$ cat src/rtl/cfb_dec_chain_ctrl.sv
// ---------------------------------------------------------------------------
// cfb_dec_chain_ctrl
//   Sequential front end for a combinational AES-128 CFB decrypt core.
//   This block registers the key, the chaining IV and one ciphertext block,
//   and holds them on the core inputs. It waits a fixed number of cycles for
//   the core to settle, captures the core output and presents it on a
//   valid/ready stream. After each block, the ciphertext just consumed
//   becomes the next IV (CFB chaining).
//
// Ports
//   i_clk, i_rst          clock; synchronous active-high reset
//   i_key_in, i_iv_in     key and initial IV, sampled on i_iv_load
//   i_iv_load             start a new message (accepted only in IDLE)
//   i_in_valid/o_in_ready ciphertext input handshake, data on i_in_data
//   o_core_key/iv/image   registered, stable inputs to the core
//   i_core_result         core output (plaintext)
//   o_out_valid/i_out_ready plaintext output handshake, data on o_out_data
//   o_busy                high whenever the FSM is not in IDLE
//   o_blk_count           blocks delivered since the last i_iv_load (wraps)
// ---------------------------------------------------------------------------
module cfb_dec_chain_ctrl #(
    parameter int unsigned CORE_LAT = 4,
    parameter int unsigned CNT_W    = 32
) (
    input  logic             i_clk,
    input  logic             i_rst,
    input  logic [127:0]     i_key_in,
    input  logic [127:0]     i_iv_in,
    input  logic             i_iv_load,
    input  logic             i_in_valid,
    output logic             o_in_ready,
    input  logic [127:0]     i_in_data,
    output logic [127:0]     o_core_key,
    output logic [127:0]     o_core_iv,
    output logic [127:0]     o_core_image,
    input  logic [127:0]     i_core_result,
    output logic             o_out_valid,
    input  logic             i_out_ready,
    output logic [127:0]     o_out_data,
    output logic             o_busy,
    output logic [CNT_W-1:0] o_blk_count
);

    localparam int unsigned WAIT_W = (CORE_LAT > 1) ? $clog2(CORE_LAT) : 1;

    typedef enum logic [1:0] {
        StIdle,
        StWait,
        StOut
    } state_e;

    state_e            r_state;
    state_e            w_state_next;
    logic [WAIT_W-1:0] r_cnt;
    logic [WAIT_W-1:0] w_cnt_next;
    logic [127:0]      r_key;
    logic [127:0]      w_key_next;
    logic [127:0]      r_iv;
    logic [127:0]      w_iv_next;
    logic [127:0]      r_image;
    logic [127:0]      w_image_next;
    logic [127:0]      r_out_data;
    logic [127:0]      w_out_data_next;
    logic              r_out_valid;
    logic              w_out_valid_next;
    logic [CNT_W-1:0]  r_blk_count;
    logic [CNT_W-1:0]  w_blk_count_next;
    logic              w_in_ready;

    always_comb begin
        w_state_next     = r_state;
        w_cnt_next       = r_cnt;
        w_key_next       = r_key;
        w_iv_next        = r_iv;
        w_image_next     = r_image;
        w_out_data_next  = r_out_data;
        w_out_valid_next = r_out_valid;
        w_blk_count_next = r_blk_count;
        // iv_load takes priority over a simultaneous block in IDLE
        w_in_ready       = (r_state == StIdle) && !i_iv_load;

        unique case (r_state)
            StIdle: begin
                if (i_iv_load) begin
                    w_key_next       = i_key_in;
                    w_iv_next        = i_iv_in;
                    w_blk_count_next = '0;
                end else if (i_in_valid) begin
                    w_image_next = i_in_data;
                    w_cnt_next   = WAIT_W'(CORE_LAT - 1);
                    w_state_next = StWait;
                end
            end
            StWait: begin
                // Core inputs are frozen here; the core gets CORE_LAT cycles to settle.
                if (r_cnt != '0) begin
                    w_cnt_next = r_cnt - WAIT_W'(1);
                end else begin
                    w_out_data_next  = i_core_result;
                    w_iv_next        = r_image;
                    w_out_valid_next = 1'b1;
                    w_state_next     = StOut;
                end
            end
            StOut: begin
                if (i_out_ready) begin
                    w_out_valid_next = 1'b0;
                    w_blk_count_next = r_blk_count + CNT_W'(1);
                    w_state_next     = StIdle;
                end
            end
            default: begin
                w_state_next = StIdle;
            end
        endcase
    end

    always_ff @(posedge i_clk) begin
        if (i_rst) begin
            r_state     <= StIdle;
            r_cnt       <= '0;
            r_key       <= '0;
            r_iv        <= '0;
            r_image     <= '0;
            r_out_data  <= '0;
            r_out_valid <= 1'b0;
            r_blk_count <= '0;
        end else begin
            r_state     <= w_state_next;
            r_cnt       <= w_cnt_next;
            r_key       <= w_key_next;
            r_iv        <= w_iv_next;
            r_image     <= w_image_next;
            r_out_data  <= w_out_data_next;
            r_out_valid <= w_out_valid_next;
            r_blk_count <= w_blk_count_next;
        end
    end

    assign o_in_ready   = w_in_ready;
    assign o_core_key   = r_key;
    assign o_core_iv    = r_iv;
    assign o_core_image = r_image;
    assign o_out_valid  = r_out_valid;
    assign o_out_data   = r_out_data;
    assign o_busy       = (r_state != StIdle);
    assign o_blk_count  = r_blk_count;

endmodule

$ cat config.mk
export PLATFORM = asap7
export DESIGN_NAME = cfb_dec_chain_ctrl
export DESIGN_NICKNAME = d
export VERILOG_FILES = /design/src/rtl/cfb_dec_chain_ctrl.sv
export SDC_FILE = /design/constraint.sdc
export NUM_CORES = 1
export LEC_CHECK = 0
export BUFFER_PORTS_ARGS = -buffer_cell BUFx4_ASAP7_75t_R
export CAP_MARGIN = 20
export CORE_AREA = 0.8 0.8 35.5 35.7
export CORNER = TC
export DETAILED_ROUTE_END_ITERATION = 10
export DIE_AREA = 0 0 36.3 36.5
export MAX_ROUTING_LAYER = M5
export PLACE_DENSITY = 0.65
export SYNTH_ARGS = -nofsm -noshare
export SYNTH_HDL_FRONTEND = slang
export SYNTH_SLANG_ARGS = --single-unit
$ cat constraint.sdc
# times in ps, capacitances in fF
create_clock -name i_clk -period 269 [get_ports i_clk]
set_input_delay 40.35 -clock i_clk [delete_from_list [all_inputs] [get_ports i_clk]]
set_output_delay 40.35 -clock i_clk [all_outputs]
set_load 5 [all_outputs]
==> results of run 1 <==
-- cell type report --
cell class | instances | area (um^2) | area share
Timing Repair Buffer | 2434 | 221 | 0.387
Tap cell | 323 | 9.42 | 0.0165
Inverter | 554 | 25.1 | 0.0440
Multi-Input combinational cell | 1304 | 142 | 0.249
Sequential cell | 549 | 160 | 0.281
Clock inverter | 10 | 1.02 | 0.00179
Clock buffer | 45 | 11.9 | 0.0208
-- kinds of logic (layout without fill, tap and decap cells) --
kind of cell              count (synthesis)  in the layout  share of synthesized area
DFF                                     549            549                      0.468
buffers and inverters                   793           3043                      0.127
AOI/OAI and AO/OA                       675            676                      0.241
and+or+nand+nor                         622            622                      0.161
xor gates and xnor gates                  6              6                    0.00286
-- state kept, by name, summed over array words and instances, names as in the netlist --
signal        count
o_core_image    128
o_blk_count      32
r_cnt             2
o_core_key      128
r_state           2
o_out_valid       1
o_out_data      128
o_core_iv       128
-- tightest hold or removal path, cell delays in order --
cell and delay (ps):
BUFx2 16, BUFx4 24, BUFx2 18, OA211x2 30
-- cells in the final DEF (no fill, tap or decap), types with 45 or more instances in the layout --
cell      count
AND3x1      150
DFFHQNx1    542
AO221x1     128
OR2x2       136
BUFx6f       99
NAND2x1     209
OA211x2     514
NAND2x2      55
INVx2        45
BUFx2      1117
BUFx4       996
BUFx3       171
INVx1       502
-- final timing paths --
path | startpoint | to | slack (ps) | cells past startpoint
max | r_state[1] | o_core_iv[49] | -51 | 6
min reg2reg | o_out_valid | o_out_valid | 60 | 1
min | i_core_result[76] | o_out_data[76] | 4 | 4
max reg2reg | r_state[1] | o_core_iv[49] | -51 | 6
-- routing by layer --
| metal | track usage | share of wire | wire length (um) |
|---|---|---|---|
| M7 | - | 0 | 0 |
| M6 | - | 0 | 0 |
| M5 | 0.0374 | 0.051 | 703 |
| M4 | 0.0539 | 0.15 | 2100 |
| M3 | 0.212 | 0.45 | 6170 |
| M2 | 0.257 | 0.34 | 4700 |
-- per-stage QoR --
step | power, mW | worst slack [ps]
after detailed placement | 4.57 | -34.4
after global routing | 6.84 | -62.7
after floorplan | 3.91 | -13.2
final | 6.69 | -51.2
after global placement | 4.57 | -31.0
after CTS | 6.61 | -48.3
-- report_power, final --
part	internal, mW	total, mW	switching, mW	leakage [nW]
Sequential	2.68	2.77	0.0943	124
Clock	0.939	1.83	0.893	19.3
Combinational	1.09	2.08	0.989	448
Total	4.71	6.69	1.98	591
-- timing repair --
| item | in CTS | in global routing |
|---|---|---|
| resized for setup | 202 | 10 |
| hold endpoints to repair | 517 | 292 |
| gates cloned | 5 | 0 |
| hold buffers | 822 | 292 |
| setup endpoints to repair | 588 | 664 |
| pin swaps | 0 | 1 |
| setup buffers | 97 | 0 |
==> flow_summary.ini, run 1 <==
[outcome]
outcome = finished, violations left
violations = negative setup slack

[detailed_routing]
post_drt_wl_per_cell_um = 2.62
wl_mm = 13.7
ant_nets = 0
drtIter0Drc = 1040
via_per_inst = 6.90
vias = 35993
first_pass_iters = 5
drc_errors = 0

[yosys]
synth_cell_types = 30
ys_top_cells_by_count = INVx1 (553), DFFHQNx1 (549), OA211x2 (514)
avgSynthCellArea_um2 = 0.129
yosysSeqAreaShare = 0.468
syn_area_um2 = 342
async_reset_ff_frac = 0
ys_warn_count = 1
synth.top_cell.area_share = 0.468
ys_seq_elements = 549
syn-num-nets = 3162
postSynthCellCount = 2645
yosysTopAreaCell = DFFHQNx1
ys.flop_type = DFFHQNx1
synthTopCellsByArea = DFFHQNx1 (47%), OA211x2 (18%), INVx1 (7.1%)
yosysMostFrequentCell = INVx1

[timing]
fin_crit_sh = 1.19
fmax_mhz = 3120
timing.hold.ws_ps = 3.86
hold_viol = 0
tightestPinTransition_ps = 178
worst_slack_ps = -51.2
rsz0062_at_grt = true
timing.slew.headroom = 0.443
final_max_slew_viol_count = 0
finalSetupTns_ps = -12572
fin_crit_ps = 320
finalSetupViolations = 532
fin_skew_ps = 16.6

[cells_and_area]
utilization = 0.473
areaGrowthSynthToFinish_pct = 67.0
finish.instance_area_um2 = 571
antennaDiodeCount = 0
num-nets-final = 5391
fill_cells = 5224
drive_gt1_frac = 0.669
fin_cells = 5219

[clock_network]
numCtsBuffers = 31
cts_tree = built
cts.sinks = 549
path_clk_slew_ps = 23
cts_root_buf = BUFx8
clk_path_buf_depth = 3
h-tree-depth = 1
insertion_delay_ps = 112

[placement]
hpwlAfterDp_mm = 9.71
place_area_um2 = 462
io_buffer_count = 1063
gp_congestion = 0.652
placed_cells = 3949

[worst_setup_path]
cp_data_arrival_time_ps = 413
cp_slowest_cell = DFFHQNx3
cp-end-kind = flop
worstPathRequired_ps = 362
crit_chain = BUFx4f > NAND2x2 > BUFx3 > BUFx6f > AO221x1 > OA211x2
critPathMaxFanout = 72
crit_type = reg2reg
path_buf_inv = 3
max_stage_delay_ps = 75
crit_family = compound AO/OA/AOI/OAI gates
critical_path.startpoint_type = flop

[power_and_ir_drop]
power.leakage_nw = 591
vdd_drop_max_mv = 5.18
p_per_area_nw_per_um2 = 11700

[flow_run]
drv_cap = 0

[floorplan]
start_util = 0.283
die_h_um = 36.5
ioPinCount = 1064
dieArea_um2 = 1320
fp.dieW_um = 36.3
row_count = 129
core_area_um2 = 1210

[global_routing]
grt_pass1_wl_mm = 18.7
grt_pass1_vias = 31044
grt-ovfl-total = 0
grt_max_degree = 74
track_usage = 0.148

[min_path]
hp-class = in2reg
No activity file was read; power rests on OpenSTA's default activity.
==> run 2, diff against run 1 <==
--- a/config.mk
+++ b/config.mk
@@ -7,12 +7,12 @@
 export LEC_CHECK = 0
 export BUFFER_PORTS_ARGS = -buffer_cell BUFx4_ASAP7_75t_R
 export CAP_MARGIN = 20
-export CORE_AREA = 0.8 0.8 35.5 35.7
+export CORE_AREA = 0.8 0.8 35.8 36
 export CORNER = TC
 export DETAILED_ROUTE_END_ITERATION = 10
-export DIE_AREA = 0 0 36.3 36.5
+export DIE_AREA = 0 0 36.6 36.8
 export MAX_ROUTING_LAYER = M5
-export PLACE_DENSITY = 0.65
+export PLACE_DENSITY = 0.63
 export SYNTH_ARGS = -nofsm -noshare
 export SYNTH_HDL_FRONTEND = slang
 export SYNTH_SLANG_ARGS = --single-unit
==> constraint.sdc (replaced) <==
# times in ps, capacitances in fF
create_clock -name i_clk -period 385 [get_ports i_clk]
set_input_delay 57.75 -clock i_clk [delete_from_list [all_inputs] [get_ports i_clk]]
set_output_delay 57.75 -clock i_clk [all_outputs]
set_load 5 [all_outputs]
==> run 2 against run 1 <==
The flow finishes with violations (max-slew violations, negative setup slack). Sequential share of layout area up 3.6 points. Global-route usage down 0.17 points. Die area up 1.7%. Non-clock buffer count down 709. Count of clock-buffer cells in the layout up 6. Register-to-register slack better by 48 ps. Critical path type unchanged. Critical endpoint is now o_core_iv[64].
==> flow_summary.ini, run 2 (synthesis results as in run 1) <==
[worst_setup_path]
cp_data_arrival_time_ps = 480
critPathMaxFanout = 97
crit_path_start = r_state[0]
reg2reg_from = r_state[0]
cp-end-kind = flop
critical_path.startpoint_type = flop
crit_type = reg2reg
worstPathRequired_ps = 477
rr_endpoint = o_core_iv[64]
reg2regPathDepth = 6
rrSetupSlack_ps = -3

[global_routing]
grt_pass1_wl_mm = 18.4
grt_pass1_vias = 28720
grt-ovfl-total = 0
grt_max_degree = 131
track_usage = 0.146

[cells_and_area]
antennaDiodeCount = 0
num-nets-final = 4681
final_common_cell = BUFx4
drive_gt1_frac = 0.586
fin_cells = 4514
fill_cells = 5636
most-common-layout-cells = BUFx4 (1063), BUFx2 (611), INVx1 (552)
areaGrowthSynthToFinish_pct = 48.0

[timing]
finalSetupViolations = 11
timing.slew.headroom = -0.0414
fin_skew_ps = 13.5
fin_crit_ps = 388
hold_viol = 0
finalSetupTns_ps = -14.6
worst_slack_ps = -2.98
rsz0062_at_grt = false
final_max_slew_viol_count = 20
fin_crit_sh = 1.01
tightestPinTransition_ps = 333
fmax_mhz = 2580

[floorplan]
row_count = 130
fp.dieW_um = 36.6
core_area_um2 = 1230
die_h_um = 36.8
ioPinCount = 1064
start_util = 0.279
dieArea_um2 = 1350

[clock_network]
h-tree-depth = 1
path_clk_slew_ps = 18
clk_path_buf_depth = 3
insertion_delay_ps = 113
cts.sinks = 549
cts_tree = built
numCtsBuffers = 31
cts_root_buf = BUFx8

[detailed_routing]
wl_mm = 13.3
drtIter0Drc = 959
vias = 32396
post_drt_wl_per_cell_um = 2.95
dr_wl_m3_mm = 5.71
drc_errors = 0
ant_nets = 0
first_pass_iters = 5
via_per_inst = 7.18
wl_m2_mm = 4.67
dr_wl_m4_mm = 1.93

[placement]
gp_congestion = 0.682
placed_cells = 3848
io_buffer_count = 1063
hpwlAfterDp_mm = 9.94

[min_path]
hold_path_end = o_out_data[84]
min_delay_path_depth = 3
hp-class = in2reg
min_from = i_core_result[84]

[outcome]
violations = max-slew violations, negative setup slack
outcome = finished, violations left

[power_and_ir_drop]
vdd_drop_max_mv = 3.66
power.leakage_nw = 500
p_per_area_nw_per_um2 = 8910

[flow_run]
drv_cap = 0
-- run 2: cell count changes in the layout (fill, tap and decap cells not counted), moves of 2 or more --
| cell | delta |
|---|---|
| INVx1 | +50 |
| NAND2x1 | +53 |
| BUFx4 | +67 |
| BUFx3 | -138 |
| INVx3 | -11 |
| INVx2 | -45 |
| NAND2x2 | -53 |
| BUFx12f | -14 |
| BUFx4f | -29 |
| BUFx2 | -506 |
| DFFHQNx2 | -6 |
| BUFx24 | +2 |
| DFFHQNx1 | +6 |
| BUFx6f | -85 |
-- run 2: worst max-delay path by stage --
stage	to	slack, ps	cells past startpoint
finish	o_core_iv[64]	-3	6
global route	o_in_ready	0.4	5
detailed placement	o_core_iv[58]	23	5
floorplan	o_core_iv[100]	93	8
CTS	o_core_iv[64]	9	5
global placement	o_core_iv[48]	26	5
-- run 2: where the power goes --
group	internal (mW)	leakage, nW	switching (mW)	total [mW]
Sequential	1.87	123	0.0650	1.94
Combinational	0.641	357	0.634	1.28
Clock	0.662	19.4	0.633	1.30
Total	3.17	500	1.33	4.51
-- run 2: stage by stage --
stage	instance area [um^2]	hold WS, ps	power (mW)	worst slack [ps]	utilization
3_3_place_gp	448	58.8	3.15	25.6	0.365
6_report	506	9.60	4.51	-2.98	0.413
3_5_place_dp	448	58.4	3.16	22.7	0.365
2_1_floorplan	342	56.6	2.70	92.7	-
4_1_cts	503	0.0224	4.51	8.62	0.410
5_1_grt	506	0.108	4.61	0.445	0.413
-- run 2: what timing repair did --
item                                    CTS  global route
setup buffers                             0             4
hold buffers                            570            34
gates resized for setup                   0             5
endpoints found under the setup margin    0            78
hold endpoints to repair                369            34
-- run 2: metal layers --
metal / vias up / global-route usage / share of wire
M1: 11877 / - / -
M2: 16758 / 0.251 / 0.35
M3: 2925 / 0.206 / 0.43
M4: 836 / 0.0526 / 0.15
M5: 0 / 0.0449 / 0.075
M6: 0 / - / 0
M7: - / - / 0
-- run 2: final cells by class --
type | count | area (um^2) | share of cell area
timing repair buffer | 1725 | 160 | 0.317
sequential | 549 | 160 | 0.316
multi-input combinational | 1303 | 139 | 0.274
inverter | 554 | 24.3 | 0.0480
clock buffer | 51 | 12.2 | 0.0241
tap | 326 | 9.51 | 0.0188
clock inverter | 6 | 1.06 | 0.00210
-- run 2: critical path: stages (launching register included) --
cell,delay [ps]
DFFHQNx1,61
BUFx3,30
NAND3x2,22
BUFx16f,31
NAND2x2,14
BUFx24,29
OA211x2,78
==> run 3, diff against run 2 <==
==> constraint.sdc (replaced) <==
# times in ps, capacitances in fF
create_clock -name i_clk -period 385 [get_ports i_clk]
set_input_delay 38.5 -clock i_clk [delete_from_list [all_inputs] [get_ports i_clk]]
set_output_delay 38.5 -clock i_clk [all_outputs]
set_load 5 [all_outputs]
==> run 3 against run 2 <==
The flow now finishes without violations. Die area unchanged. Setup slack improved by 37 ps. First-iteration DRC count increased by 3.3%. Clock skew decreased by 3.1 ps. Sequential share of layout area decreased by 0.80 points. Worst hold slack got worse by 0.40 ps. Count of clock-buffer cells in the layout increased by 2. Cell count increased by 4.0%. Design area increased by 2.6%. Utilization increased by 1.1 points. Power increased by 2.5%. Maximum frequency increased by 10%. Critical endpoint is now o_core_iv[30].
==> flow_summary.ini, run 3 (synthesis results as in run 1) <==
[outcome]
outcome = completed

[timing]
fin_crit_ps = 351
finalSetupTns_ps = 0
timing.slew.headroom = 0.213
final_max_slew_viol_count = 0
fmax_mhz = 2850
fin_skew_ps = 10.4
fin_crit_sh = 0.913
hold_viol = 0
worst_slack_ps = 33.6
tightestPinTransition_ps = 252
finalSetupViolations = 0
rsz0062_at_grt = false

[clock_network]
cts_hold_buf = 783
cts_resized = 0
path_clk_slew_ps = 18
cts_root_buf = BUFx8
cts.sinks = 549
cts_tree = built
numCtsBuffers = 34
cts_setup_buffers = 0
h-tree-depth = 2
clk_path_buf_depth = 3
insertion_delay_ps = 97

[floorplan]
ioPinCount = 1064
core_area_um2 = 1230
fp.dieW_um = 36.6
row_count = 130
die_h_um = 36.8
dieArea_um2 = 1350
start_util = 0.279

[worst_setup_path]
worstPathRequired_ps = 471
crit_type = reg2reg
reg2reg_from = r_state[1]
cp_data_arrival_time_ps = 437
cp-end-kind = flop
crit_path_start = r_state[1]
critPathMaxFanout = 96
rrSetupSlack_ps = 34
critical_path.startpoint_type = flop

[detailed_routing]
dr_wl_m3_mm = 5.81
drc_errors = 0
dr_wl_m4_mm = 1.83
vias = 32843
ant_nets = 0
post_drt_wl_per_cell_um = 2.83
wl_m2_mm = 4.72
first_pass_iters = 5
via_per_inst = 7.00
drtIter0Drc = 991
wl_mm = 13.3

[power_and_ir_drop]
vdd_drop_max_mv = 4.48
power.leakage_nw = 513
p_per_area_nw_per_um2 = 8890

[global_routing]
grt_use_m4 = 0.0511
track_usage = 0.148
use_m3 = 0.212
grt_pass1_vias = 29967
top_usage_layer = M2
grt_max_degree = 131
grt-ovfl-total = 0
grtUsagem2 = 0.254
grt_pass1_wl_mm = 18.7

[cells_and_area]
most-common-layout-cells = BUFx4 (1063), BUFx2 (789), INVx1 (552)
antennaDiodeCount = 0
areaGrowthSynthToFinish_pct = 51.8
final_common_cell = BUFx4
num-nets-final = 4860
drive_gt1_frac = 0.603
fin_cells = 4693

[flow_run]
drv_cap = 0

[placement]
gp_congestion = 0.684
hpwlAfterDp_mm = 9.85
io_buffer_count = 1063
placed_cells = 3849
dpl_worst_slack_ps = 57.3

[min_path]
min_from = i_iv_in[45]
hp-class = in2reg
## run 3: routing by layer
| metal | part of all wire | vias to the layer above |
|---|---|---|
| M1 | - | 12235 |
| M2 | 0.35 | 16968 |
| M3 | 0.44 | 2817 |
| M4 | 0.14 | 823 |
| M5 | 0.071 | 0 |
| M6 | 0 | 0 |
| M7 | 0 | - |
## run 3: layout make-up
| cell class | instances | area [um^2] |
|---|---|---|
| Clock inverter | 7 | 1.11 |
| Inverter | 554 | 24.3 |
| Tap cell | 326 | 9.51 |
| Sequential cell | 549 | 160 |
| Multi-Input combinational cell | 1303 | 139 |
| Clock buffer | 53 | 13.4 |
| Fill cell | 5787 | 707 |
| Timing Repair Buffer | 1901 | 172 |
## run 3: where the power goes
group | internal, mW | switching [mW]
Clock | 0.730 | 0.645
Sequential | 1.88 | 0.0653
Combinational | 0.658 | 0.642
Total | 3.26 | 1.35
## run 3: through the flow
stage               hold WS [ps]  total power [mW]  instance area (um^2)   util
floorplan                   51.2              2.70                   342      -
global route               0.138              4.73                   519  0.423
finish                      9.19              4.62                   519  0.423
global placement            59.3              3.15                   447  0.365
detailed placement          61.0              3.15                   447  0.365
CTS                       -0.371              4.63                   519  0.423
## run 3: critical path: stages, from the launching register on
cell and delay [ps]:
DFFHQNx3 87, BUFx3 34, BUFx10 32, AND3x1 48, AO221x1 32, OA211x2 36
## run 3: final timing paths
path / end / cells after the start
max: o_core_iv[30] / 5
max reg2reg: o_core_iv[30] / 5
min: o_core_iv[45] / 3
min reg2reg: o_out_valid / 1
